$ cat config.mk
export PLATFORM = ihp-sg13g2
export DESIGN_NAME = dmem_arbiter
export DESIGN_NICKNAME = d
export VERILOG_FILES = /design/src/rtl/dmem_arbiter_pkg.sv /design/src/rtl/dmem_arbiter_rr_pick2.sv /design/src/rtl/dmem_arbiter.sv
export SDC_FILE = /design/constraint.sdc
export NUM_CORES = 1
export LEC_CHECK = 0
export BUFFER_PORTS_ARGS = -buffer_cell sg13g2_buf_2
export CAP_MARGIN = 10
export CELL_PAD_IN_SITES_DETAIL_PLACEMENT = 2
export CELL_PAD_IN_SITES_GLOBAL_PLACEMENT = 2
export CORE_MARGIN = 20
export CORE_UTILIZATION = 36
export DETAILED_ROUTE_END_ITERATION = 12
export PLACE_DENSITY_LB_ADDON = 0.1
export SETUP_SLACK_MARGIN = 0.05
export SKIP_LAST_GASP = 1
export SYNTH_ARGS = -nofsm -noshare
export SYNTH_HDL_FRONTEND = slang
export SYNTH_SLANG_ARGS = --single-unit
$ cat constraint.sdc
create_clock -name clk -period 1.8 [get_ports clk]
set_input_delay 0.36 -clock clk [delete_from_list [all_inputs] [get_ports clk]]
set_output_delay 0.36 -clock clk [all_outputs]
set_load 0.02 [all_outputs]
$ cat src/rtl/dmem_arbiter_pkg.sv
// Shared widths, counter size and one-hot FSM encodings for the data-memory arbiter.
// Constants only; no timing or flow-control behaviour lives here.
package dmem_arbiter_pkg;

   localparam int LEN_WORD         = 32;
   localparam int LEN_MEMDATA_ADDR = 10;
   localparam int LEN_ARB_CNT      = 3;

   typedef enum logic [3:0] {
      ARB_STATE_IDLE  = 4'b0001,
      ARB_STATE_ISSUE = 4'b0010,
      ARB_STATE_WAIT  = 4'b0100,
      ARB_STATE_RESP  = 4'b1000
   } arb_state_t;

   // An all-zero strobe pattern marks a load.
   function automatic logic is_read(input logic [3:0] we);
      return (we == 4'b0000);
   endfunction

endpackage

$ cat src/rtl/dmem_arbiter_rr_pick2.sv
// Combinational 2-way round-robin picker: on a tie the requester that did not win last time is chosen.
// Zero latency; no backpressure, it only ranks the current requests.
module rr_pick2 (
   input  logic [1:0] req,
   input  logic       last_grant,
   output logic       grant_valid,
   output logic       grant_id
);

   always_comb begin
      grant_valid = |req;
      grant_id    = 1'b0;
      if (req == 2'b11)
         grant_id = ~last_grant;
      else if (req[1])
         grant_id = 1'b1;
   end

endmodule

$ cat src/rtl/dmem_arbiter.sv
// Shares one data-memory port between two order/accepted/done requesters, one transaction in flight.
// Accepted 1 cycle after order is sampled; done at A+1 (store) or A+READ_LATENCY+1 (load); orders wait while busy.
module dmem_arbiter
   import dmem_arbiter_pkg::*;
#(
   parameter int ADDR_W       = LEN_MEMDATA_ADDR,
   parameter int DATA_W       = LEN_WORD,
   parameter int READ_LATENCY = 2
) (
   input  logic              clk,
   input  logic              rstn,
   input  logic              r0_order,
   input  logic [ADDR_W-1:0] r0_addr,
   input  logic [DATA_W-1:0] r0_wdata,
   input  logic [3:0]        r0_we,
   output logic              r0_accepted,
   output logic              r0_done,
   output logic [DATA_W-1:0] r0_rdata,
   input  logic              r1_order,
   input  logic [ADDR_W-1:0] r1_addr,
   input  logic [DATA_W-1:0] r1_wdata,
   input  logic [3:0]        r1_we,
   output logic              r1_accepted,
   output logic              r1_done,
   output logic [DATA_W-1:0] r1_rdata,
   output logic [ADDR_W-1:0] a_mem,
   output logic [DATA_W-1:0] sd_mem,
   input  logic [DATA_W-1:0] ld_mem,
   output logic [3:0]        mem_write_flag,
   output logic              mem_read_flag
);

   localparam logic [LEN_ARB_CNT-1:0] CNT_LOAD = LEN_ARB_CNT'(READ_LATENCY - 1);
   localparam logic [LEN_ARB_CNT-1:0] CNT_ONE  = LEN_ARB_CNT'(1);

   arb_state_t             state;
   arb_state_t             state_nxt;
   logic [LEN_ARB_CNT-1:0] cnt;
   logic                   last_grant;
   logic                   owner;
   logic                   rd_q;

   logic                   grant_valid;
   logic                   grant_id;
   logic [ADDR_W-1:0]      g_addr;
   logic [DATA_W-1:0]      g_wdata;
   logic [3:0]             g_we;

   rr_pick2 u_pick (
      .req         ({r1_order, r0_order}),
      .last_grant  (last_grant),
      .grant_valid (grant_valid),
      .grant_id    (grant_id)
   );

   assign g_addr  = grant_id ? r1_addr  : r0_addr;
   assign g_wdata = grant_id ? r1_wdata : r0_wdata;
   assign g_we    = grant_id ? r1_we    : r0_we;

   // The counter already runs during ISSUE, so a load reaches RESP exactly
   // when ld_mem is valid, READ_LATENCY cycles after the read flag.
   always_comb begin
      state_nxt = state;
      case (state)
         ARB_STATE_IDLE: begin
            if (grant_valid)
               state_nxt = ARB_STATE_ISSUE;
         end
         ARB_STATE_ISSUE: begin
            if (!rd_q)
               state_nxt = ARB_STATE_IDLE;
            else if (cnt == '0)
               state_nxt = ARB_STATE_RESP;
            else
               state_nxt = ARB_STATE_WAIT;
         end
         ARB_STATE_WAIT: begin
            if (cnt == '0)
               state_nxt = ARB_STATE_RESP;
         end
         ARB_STATE_RESP: begin
            state_nxt = ARB_STATE_IDLE;
         end
         default: begin
            state_nxt = ARB_STATE_IDLE;
         end
      endcase
   end

   always_ff @(posedge clk) begin
      if (!rstn) begin
         state          <= ARB_STATE_IDLE;
         cnt            <= '0;
         last_grant     <= 1'b1;
         owner          <= 1'b0;
         rd_q           <= 1'b0;
         r0_accepted    <= 1'b0;
         r1_accepted    <= 1'b0;
         r0_done        <= 1'b0;
         r1_done        <= 1'b0;
         r0_rdata       <= '0;
         r1_rdata       <= '0;
         a_mem          <= '0;
         sd_mem         <= '0;
         mem_write_flag <= '0;
         mem_read_flag  <= 1'b0;
      end else begin
         state          <= state_nxt;
         r0_accepted    <= 1'b0;
         r1_accepted    <= 1'b0;
         r0_done        <= 1'b0;
         r1_done        <= 1'b0;
         mem_write_flag <= '0;
         mem_read_flag  <= 1'b0;
         case (state)
            ARB_STATE_IDLE: begin
               if (grant_valid) begin
                  owner          <= grant_id;
                  last_grant     <= grant_id;
                  rd_q           <= is_read(g_we);
                  cnt            <= CNT_LOAD;
                  a_mem          <= g_addr;
                  sd_mem         <= g_wdata;
                  mem_write_flag <= g_we;
                  mem_read_flag  <= is_read(g_we);
                  r0_accepted    <= ~grant_id;
                  r1_accepted    <= grant_id;
               end
            end
            ARB_STATE_ISSUE: begin
               // Stores complete as soon as the strobes have been presented.
               if (rd_q) begin
                  if (cnt != '0)
                     cnt <= cnt - CNT_ONE;
               end else begin
                  r0_done <= ~owner;
                  r1_done <= owner;
               end
            end
            ARB_STATE_WAIT: begin
               if (cnt != '0)
                  cnt <= cnt - CNT_ONE;
            end
            ARB_STATE_RESP: begin
               if (owner)
                  r1_rdata <= ld_mem;
               else
                  r0_rdata <= ld_mem;
               r0_done <= ~owner;
               r1_done <= owner;
            end
            default: begin
            end
         endcase
      end
   end

endmodule

Word-level counts from Yosys, hierarchy flattened
Cells that the tools add are included.

storage, ports and cells
  flip-flop bits (word level) = 125
  bits in latches = 0
  RAM bits = 0
  memory bits (read-only) = 0
  bits of input ports = 128
  output and inout bits = 115
  logic and storage cells = 56
  memories kept = 0

operators by class
  $add $sub $neg = 1
  $mul = 0
  div/mod/pow operators = 0
  magnitude comparators = 0
  equal/unequal tests = 8
  shift operators = 0
  muxes and demuxes = 18
  bitwise logic cells = 3
  reductions and logical operators = 11

operators by type and width
  kind                                                                    count
  32-bit two-way mux                                                      1
  4-bit two-way mux                                                       5
  4-bit one-hot mux with 3 select lines                                   1
  10-bit two-way mux                                                      1
  3-bit two-way mux                                                       3
  3-bit one-hot mux with 3 select lines                                   1
  2-bit AND reduction                                                     4
  2-bit != test (second input constant)                                   3
  3-bit AND reduction                                                     2
  3-bit nonzero test                                                      2
  4-bit by 1-bit equality test with 1-bit output (second input constant)  1
  4-bit by 2-bit equality test with 1-bit output (second input constant)  1
  4-bit by 3-bit equality test with 1-bit output (second input constant)  1
  4-bit equality test (second input constant)                             1
  4-bit zero test                                                         1
  1-bit two-way mux                                                       4
  1-bit one-hot mux with 2 select lines                                   2
  3-bit zero test                                                         1
  1-bit NOT                                                               3
  3-bit by 1-bit subtractor with 3-bit output (second input constant)     1
  2-bit equality test (second input constant)                             1
  2-bit OR reduction                                                      1

Logic depth before layout (Yosys ltp)
Gate-level depths: netlist of the first run.

  depth after elaboration = 4
  mapped depth = 8

Cells and area by module
A second synthesis of the first run with hierarchy kept.

unflattened totals
  cells, all modules = 539
  area total of the unflattened synthesis = 11262.0 µm²

modules (own cells, without submodules)
  module        instances  cells each  area each (µm²)  sequential area each (µm²)
  dmem_arbiter  1          536         11238.4          6123.6
  rr_pick2      1          3           23.6             0.0

Worst setup path after synthesis of the first run
No wires, ideal clock.

  path type = input port to flip-flop
  start point = input r0_order
  end point = register rd_q
  library setup time = 0.117 ns
  arrival = 0.996 ns
  path slack = 0.687 ns
  stages = 8
  path buffers = 3
  path through = nand2_2 and2_1 buf_2 buf_8 buf_8 o21ai_1 a21oi_1 and2_1

on the way
  word-level cells in the longest chain between the ends = 4
  elaborated cells on any way between the ends = 6

RTL lines
  element               line                         source
  start, declared       dmem_arbiter.sv:12           input logic r0_order,
  2-bit equality test   dmem_arbiter_rr_pick2.sv:13  if (req == 2'b11)
  1-bit two-way mux     dmem_arbiter_rr_pick2.sv:13
  4-bit two-way mux     dmem_arbiter.sv:58           assign g_we = grant_id ? r1_we : r0_we;
  4-bit zero test       dmem_arbiter_pkg.sv:18       return (we == 4'b0000);
  end signal, assigned  dmem_arbiter.sv:120          rd_q <= is_read(g_we);
  end, declared         dmem_arbiter.sv:41           logic rd_q;

Parallel ways exist; a longest one is shown, timed or not.
A chain may end at the register's enable or synchronous reset.

Worst setup path in the final report of the first run
  start point = register state[0]
  end point = register r1_rdata[5]

on the way
  word-level cells in the longest chain between the ends = 2

RTL lines
  element                               line                 source
  start, declared                       dmem_arbiter.sv:36   arb_state_t state;
  start signal, assigned                dmem_arbiter.sv:108  state <= state_nxt;
  4-bit equality test                   dmem_arbiter.sv:115  case (state)
  2-bit AND reduction (no source line)  --
  end signal, assigned                  dmem_arbiter.sv:146  r1_rdata <= ld_mem;
  end, declared                         dmem_arbiter.sv:25   output logic [DATA_W-1:0] r1_rdata,

Every way passes these cells.

==> results.toml, run 1 <==
[timing]
final.min_clock_period_ps = 1410
hold_viol = 0
tns_ps = 0
whs_ps = 174
fmax_mhz = 707
slew_headroom_pct = 84.4
fin_ws_ps = 386
worstMarginPinSlew_ps = 392
drv_fanout = 1
rsz0062_at_grt = "no"
setup_viol = 0
period_share_pct = 78.6
slew_violations = 0
skew_ps = 7.72

[run_status]
violations = "fanout limit"
status = "complete, but fails checks"

[clock_tree]
clk-insertion-delay-late_ps = 370
numCtsBuffers = 49
postCtsHoldBufs = 0
clk_pin_slew_worst_paths_ps = 20
clock_sinks = 125
cts_resized = 0
cts-root-buf = "buf_8"
ctsHtreeMaxLevel = 5
tritoncts = "done"
clk_path_buf_depth = 3
cts_setup_buffers = 0

[floorplanning]
num_rows = 45
initial_core_util_pct = 37.1
die_x_um = 215
die_h_um = 215
core_um2 = 29700
die-area_um2 = 46200
taps = 0
ios = 243

[worst_setup_path]
path_class = "register to register"
critPathLaunchType = "register"
cp_data_required_time_ps = 2050
critical_path.cell_chain = "nor3_2 > nand3_1 > buf_1 > mux2_1 > and2_1"
r2r-end = "r1_rdata[5]"
critPathBufInv = 1
endpoint_kind = "register"
reg2reg_from = "state[0]"
critical_path.max_fanout = 8
critPathTopFamily = "simple AND/OR/NAND/NOR gates"
crit_path_top_delay_cell = "nand3_1"
critPathMaxStageDelay_ps = 360
critPathArrivalTime_ps = 1660
r2r_slack_ps = 390
reg2reg_depth = 5

[synth]
yosys-top-cells-area = "dfrbpq_1, mux2_1, and2_1"
mappedNetlistArea_um2 = 11000
yosys.area.top_type = "dfrbpq_1"
syn_inst = 535
yosysSeqAreaShare_pct = 55.5
synth_top_area_share_pct = 55.5
ys_warn_count = 1
synth_seq_cells = 125
avgSynthCellArea_um2 = 20.6
ys_types = 29

[drt]
wl_per_cell_um = 30.5
vias = 4927
viasPerCell = 5.06
firstDrtPassIters = 5
drc_errors = 0
antenna_left = 0
routed_wl_um = 29600
drt_iter0_markers = 171

[global_routing]
grt.overflow.total = 0
grt_use_total_pct = 8.63
grt_pass1_vias = 5881
grt_pass1_wl_um = 44200
antenna_found_initial = 0
grt_max_degree = 17

[power]
p_leak_nw = 976
irDropWorstVdd_mv = 6.15
power.density_nw_per_um2 = 539

[place]
hpwl_um = 23800
port_buffers = 242
place_ws_ps = 354
gp_congestion = 0.607

[final_layout]
nets = 1100
layout-drive-gt1-share_pct = 30.8
post-route-util_pct = 51.9
syn_to_final_growth_pct = 39.9
n_antenna_cell = 0
nFillCells = 1864

[flow_run]
drv_cap = 0

[min_path]
hold_depth = 3
hold_class = "input port to register"
hold_path_end = "mem_write_flag[3]"
hp-start = "r1_we[3]"
[area by class of cell]
cell class | count | area (um2) | share of cell area (%)
clock inverters | 3 | 16.3 | 0.106
repair buffers | 300 | 2630 | 17.0
flip-flops and latches | 125 | 6120 | 39.7
inverters | 4 | 21.8 | 0.141
multi-input cells | 367 | 4220 | 27.4
tie cells | 125 | 907 | 5.88
clock buffers | 49 | 1500 | 9.75
[state kept, by name (all words and copies together) (netlist names)]
signal,count
r1_rdata,32
mem_read_flag,1
r1_done,1
r0_accepted,1
r0_rdata,32
a_mem,10
sd_mem,32
mem_write_flag,4
r0_done,1
owner,1
rd_q,1
r1_accepted,1
cnt,3
last_grant,1
state,4
[cell families (layout without fill, tap and decap cells)]
| family | Yosys count | in the layout | synth area share [%] |
|---|---|---|---|
| buffers and inverters | 42 | 356 | 6.07 |
| flip-flops | 125 | 125 | 55.5 |
| AO/OA/AOI/OAI | 57 | 57 | 4.77 |
| multiplexers | 106 | 106 | 17.4 |
| AND/OR/NAND/NOR | 204 | 204 | 16.1 |
| other | 1 | 125 | 0.0658 |
[worst reg2reg max path, delay by kind of cell (launching register included)]
kind	cells	stage delay (ps)
flops	1	240
simple gates	3	590
buf+inv	1	280
mux	1	200
[stage by stage]
stage               total power [mW]  instances  cell area (um2)
global placement                4.61        921            13900
finish                          8.31        973            15400
CTS                             8.36        973            15400
floorplan                       4.41        659            11900
global route                    8.58        973            15400
detailed placement              4.64        921            13900
[per-layer routing]
| metal | global-route usage, % | wire [um] | vias up |
|---|---|---|---|
| Metal5 | 0 | 0 | - |
| Metal4 | 0 | 181 | 0 |
| Metal3 | 13.3 | 12800 | 21 |
| Metal2 | 22.2 | 16600 | 2257 |
| Metal1 | - | - | 2649 |
[where the power goes]
part	internal, mW	switching [mW]	total, mW
registers	3.91	0.0437	3.95
logic	0.297	0.365	0.662
clock network	2.63	1.06	3.69
total	6.84	1.47	8.31
[cells in the final DEF, fill, tap and decap left out, types with 2 or more instances in the layout]
cell and instances:
nand2_2 2, buf_2 244, nand3b_1 4, nor2b_1 42, dfrbpq_1 125, mux2_1 106
nor2_1 52, buf_8 33, nand3_1 9, nand2b_1 6, inv_1 7, a21oi_1 51
and2_1 66, nand2_1 14, tiehi 125, o21ai_1 4, nor3_1 2, buf_1 55
buf_16 16
[worst max path at each step]
| stage | start | end | slack (ps) | depth (start not counted) |
|---|---|---|---|---|
| 2_1_floorplan | r0_order | rd_q | 690 | 8 |
| 3_3_place_gp | state[1] | r1_rdata[0] | 400 | 5 |
| 3_5_place_dp | r0_order | sd_mem[4] | 350 | 8 |
| 4_1_cts | state[1] | r1_rdata[5] | 380 | 5 |
| 5_1_grt | state[1] | r1_rdata[5] | 260 | 5 |
| 6_report | state[0] | r1_rdata[5] | 390 | 5 |
[synthesized netlist by cell type]
library cell	count
o21ai_1	4
nand2_2	2
nor2_2	1
buf_1	11
a21oi_2	1
buf_8	15
nand2b_1	6
or4_1	1
buf_4	6
nor2b_1	42
or2_1	1
nor4_1	1
a21o_1	1
tiehi	1
nand2_1	14
and2_1	66
nand4_1	1
nand3b_1	4
buf_16	2
and4_2	1
nor2_1	52
nor3_1	2
inv_1	4
a21oi_1	51
nor3_2	1
mux2_1	106
dfrbpq_1	125
buf_2	4
nand3_1	9
Note: power is estimated with default switching activity, not from simulation.
==> run 2: changes to the inputs <==
--- a/config.mk
+++ b/config.mk
@@ -10,7 +10,7 @@
 export CELL_PAD_IN_SITES_DETAIL_PLACEMENT = 2
 export CELL_PAD_IN_SITES_GLOBAL_PLACEMENT = 2
 export CORE_MARGIN = 20
-export CORE_UTILIZATION = 36
+export CORE_UTILIZATION = 34
 export DETAILED_ROUTE_END_ITERATION = 12
 export PLACE_DENSITY_LB_ADDON = 0.1
 export SETUP_SLACK_MARGIN = 0.05
==> constraint.sdc (replaced) <==
create_clock -name clk -period 1.5 [get_ports clk]
set_input_delay 0.3 -clock clk [delete_from_list [all_inputs] [get_ports clk]]
set_output_delay 0.3 -clock clk [all_outputs]
set_load 0.02 [all_outputs]
==> results.toml, run 2 (synthesis results as in run 1) <==
[drt]
wl_per_cell_um = 29.9
firstDrtPassIters = 4
routed_wl_um = 29200
antenna_left = 0
drt_iter0_markers = 109
vias = 4898
drc_errors = 0
viasPerCell = 5.01

[power]
intPower_mw = 8.22
switching_share_pct = 17.4
seqPwrFrac_pct = 47.7
p_leak_nw = 1070
clock_power_share_pct = 44.3
power.density_nw_per_um2 = 641
report.power.total_mw = 9.95
comb_power_share_pct = 8.0
irDropWorstVdd_mv = 6.54
p_switching_mw = 1.73

[timing]
whs_ps = 117
hold_viol = 0
skew_ps = 4.16
setup_viol = 0
drv_fanout = 1
slew_violations = 0
tns_ps = 0
rsz0062_at_grt = "no"
fmax_mhz = 779
final.min_clock_period_ps = 1280
worstMarginPinSlew_ps = 282
fin_ws_ps = 216
period_share_pct = 85.6
slew_headroom_pct = 88.7

[clock_tree]
clock_sinks = 125
clk_path_buf_depth = 3
ctsHtreeMaxLevel = 5
numCtsBuffers = 49
cts_setup_buffers = 0
cts_resized = 0
clk-insertion-delay-late_ps = 370
tritoncts = "done"
clk_pin_slew_worst_paths_ps = 20
postCtsHoldBufs = 0
cts-root-buf = "buf_8"

[floorplanning]
core_um2 = 31200
die-area_um2 = 48400
num_rows = 46
die_x_um = 220
die_h_um = 220
initial_core_util_pct = 35.3
taps = 0
ios = 243

[final_layout]
layout_common_cells = "buf_2, dfrbpq_1, tiehi, mux2_1, and2_1"
syn_to_final_growth_pct = 40.8
layout-drive-gt1-share_pct = 31.4
seqCellArea_um2 = 6120
top_regs = "r0_rdata x32, r1_rdata x32, sd_mem x32"
nFillCells = 1968
fin_cells = 977
multiInputGateArea_um2 = 4220
nets = 1104
final_common_cell = "buf_2"
n_antenna_cell = 0

[run_status]
violations = "fanout limit"
status = "complete, but fails checks"

[worst_setup_path]
reg2reg_from = "state[0]"
reg2reg_depth = 7
cp_data_required_time_ps = 1750
r2r-end = "r0_rdata[20]"
r2r_slack_ps = 220
critical_path.max_fanout = 8
path_class = "register to register"
critPathArrivalTime_ps = 1530
endpoint_kind = "register"
critPathLaunchType = "register"

[global_routing]
grt_pass1_vias = 5900
grt_max_degree = 17
antenna_found_initial = 0
grt_use_total_pct = 8.11
grt_pass1_wl_um = 43800
grt.overflow.total = 0

[place]
hpwl_um = 23800
place_ws_ps = 82.8
gp_congestion = 0.597
port_buffers = 242
place_inst = 925

[min_path]
hold_depth = 3
hold_path_end = "mem_write_flag[0]"
hold_class = "input port to register"
hp-start = "r1_we[0]"

[flow_run]
drv_cap = 0
[run 2: how the worst max path moves through the flow]
| stage | from | to | slack (ps) | cells past startpoint |
|---|---|---|---|---|
| 2_1_floorplan | r0_order | rd_q | 450 | 8 |
| 3_3_place_gp | r0_order | sd_mem[6] | 130 | 8 |
| 3_5_place_dp | r1_order | a_mem[3] | 80 | 8 |
| 4_1_cts | state[1] | r0_rdata[20] | 180 | 7 |
| 5_1_grt | state[1] | a_mem[3] | 60 | 7 |
| 6_report | state[0] | r0_rdata[20] | 220 | 7 |
[run 2: layer usage]
layer,routed length [um],GRT usage [%],vias up,share of wire [%]
Metal5,0,0,-,0
Metal4,57,0,0,0.20
Metal2,15700,19.9,2219,54
Metal3,13400,13.3,14,46
Metal1,-,-,2665,-
[run 2: through the flow]
step	util, %	cell area (um2)
after floorplan	-	11900
after CTS	49.7	15500
after detailed placement	44.8	14000
final	49.7	15500
after global routing	49.7	15500
after global placement	44.8	14000
[run 2: final cells by class]
cell class | instances | share of cell area [%]
Sequential cell | 125 | 39.5
Multi-Input combinational cell | 367 | 27.2
Timing Repair Buffer | 304 | 17.5
Clock buffer | 49 | 9.69
Tie cell | 125 | 5.85
Inverter | 4 | 0.140
Clock inverter | 3 | 0.105
[run 2: power groups by stage]
stage	clock network (mW)	registers (mW)	logic, mW
6_report	4.41	4.74	0.796
5_1_grt	4.65	4.75	0.886
4_1_cts	4.48	4.75	0.802
3_5_place_dp	0	4.78	0.799
3_3_place_gp	0	4.77	0.767
2_1_floorplan	0	4.83	0.472
[run 2: worst max-delay path: stages (launching register included)]
cell and delay, ps:
dfrbpq_1 240, nor3_2 130, nand3_1 140, buf_8 120, buf_2 120, buf_1 150
mux2_1 170, and2_1 90
==> run 3: changes to the inputs <==
--- a/config.mk
+++ b/config.mk
@@ -9,6 +9,7 @@
 export CAP_MARGIN = 10
 export CELL_PAD_IN_SITES_DETAIL_PLACEMENT = 2
 export CELL_PAD_IN_SITES_GLOBAL_PLACEMENT = 2
+export CORE_ASPECT_RATIO = 2
 export CORE_MARGIN = 20
 export CORE_UTILIZATION = 34
 export DETAILED_ROUTE_END_ITERATION = 12
==> results.toml, run 3 (synthesis results as in run 1) <==
[final_layout]
nets = 1104
top_regs = "r0_rdata x32, r1_rdata x32, sd_mem x32"
n_antenna_cell = 0
seqCellArea_um2 = 6120
design_area_um2 = 15500
syn_to_final_growth_pct = 40.8
post-route-util_pct = 49.1
multiInputGateArea_um2 = 4220
layout_common_cells = "buf_2, dfrbpq_1, tiehi, mux2_1, and2_1"
layout-drive-gt1-share_pct = 32.0
final_common_cell = "buf_2"
nFillCells = 2004

[clock_tree]
cts-root-buf = "buf_8"
numCtsBuffers = 49
tritoncts = "done"
clk-insertion-delay-late_ps = 370
cts_resized = 0
clk_pin_slew_worst_paths_ps = 20
postCtsHoldBufs = 0
clock_sinks = 125
ctsHtreeMaxLevel = 5
cts_setup_buffers = 0
clk_path_buf_depth = 3

[floorplanning]
die_h_um = 295
initial_core_util_pct = 34.9
num_rows = 66
die-area_um2 = 49300
die_x_um = 167
ios = 243
taps = 0
core_um2 = 31600

[power]
seqPwrFrac_pct = 47.5
irDropWorstVdd_mv = 25.3
power.density_nw_per_um2 = 644
clock_power_share_pct = 44.5
p_leak_nw = 1090
switching_share_pct = 17.6
comb_power_share_pct = 8.1
p_switching_mw = 1.76
intPower_mw = 8.23
report.power.total_mw = 9.99

[flow_run]
drv_cap = 0

[drt]
drc_errors = 0
antenna_left = 0
wl_per_cell_um = 29.9
firstDrtPassIters = 4
vias = 4862
routed_wl_um = 29200
drt_iter0_markers = 122
viasPerCell = 4.98

[global_routing]
grt_max_degree = 17
grt_pass1_vias = 5771
grt_pass1_wl_um = 43800
grt_use_total_pct = 8.05
grt.overflow.total = 0
antenna_found_initial = 0

[timing]
whs_ps = 118
worstMarginPinSlew_ps = 261
slew_headroom_pct = 89.6
drv_fanout = 1
setup_viol = 0
final.min_clock_period_ps = 1220
period_share_pct = 81.4
fmax_mhz = 819
skew_ps = 4.04
hold_viol = 0
rsz0062_at_grt = "no"
slew_violations = 0
tns_ps = 0

[worst_setup_path]
critical_path.max_fanout = 8
critical_path.cell_chain = "nor2_2 > and4_2 > buf_8 > buf_1 > nor2b_1 > a21oi_1 > nor2_1"
critPathArrivalTime_ps = 1470
endpoint_kind = "register"
critPathMaxStageDelay_ps = 280
crit_path_top_delay_cell = "and4_2"
path_class = "register to register"
critPathLaunchType = "register"
cp_data_required_time_ps = 1750

[min_path]
hold_class = "input port to register"

[run_status]
status = "complete, but fails checks"
violations = "fanout limit"

[place]
gp_congestion = 0.600
hpwl_um = 23800
placed_area_um2 = 14000
port_buffers = 242
-- run 3: stage by stage --
step           instances  setup WS [ps]
3_5_place_dp         925           95.0
4_1_cts              977            263
2_1_floorplan        659            447
5_1_grt              977            146
3_3_place_gp         925            153
6_report             977            279
-- run 3: path summary, 6_finish.rpt --
kind / cells past startpoint / endpoint / slack, ps / from
worst min-delay path: 3 / mem_write_flag[3] / 120 / r1_we[3]
worst max-delay path: 7 / sd_mem[21] / 280 / state[1]
worst max register to register: 7 / sd_mem[21] / 280 / state[1]
worst min register to register: 1 / r0_done / 300 / owner
-- run 3: power groups by stage --
stage                     sequential (mW)  clock [mW]  combinational (mW)
after floorplan                      4.83           0               0.472
after global placement               4.77           0               0.772
after detailed placement             4.78           0               0.809
after CTS                            4.74        4.51               0.814
after global routing                 4.75        4.69               0.893
final                                4.74        4.44               0.808
-- run 3: cell type report --
cell class / instances / area share, %
inverter: 4 / 0.140
clock inverter: 3 / 0.105
sequential: 125 / 39.4
multi-input combinational: 367 / 27.2
tie: 125 / 5.84
timing repair buffer: 304 / 17.6
clock buffer: 49 / 9.69
-- run 3: per-layer routing --
layer,routed length (um),GRT usage (%),up-vias,part of all wire [%]
Metal2,15800,20.2,2195,54
Metal5,0,0,-,0
Metal1,-,-,2651,-
Metal4,61,0,0,0.21
Metal3,13300,12.9,16,46
-- run 3: critical path, delay by kind of cell, from the launching register on --
kind / cells / cell delay [ps]
simple gates: 4 / 500
buf+inv: 2 / 270
flops: 1 / 250
compound gates: 1 / 80
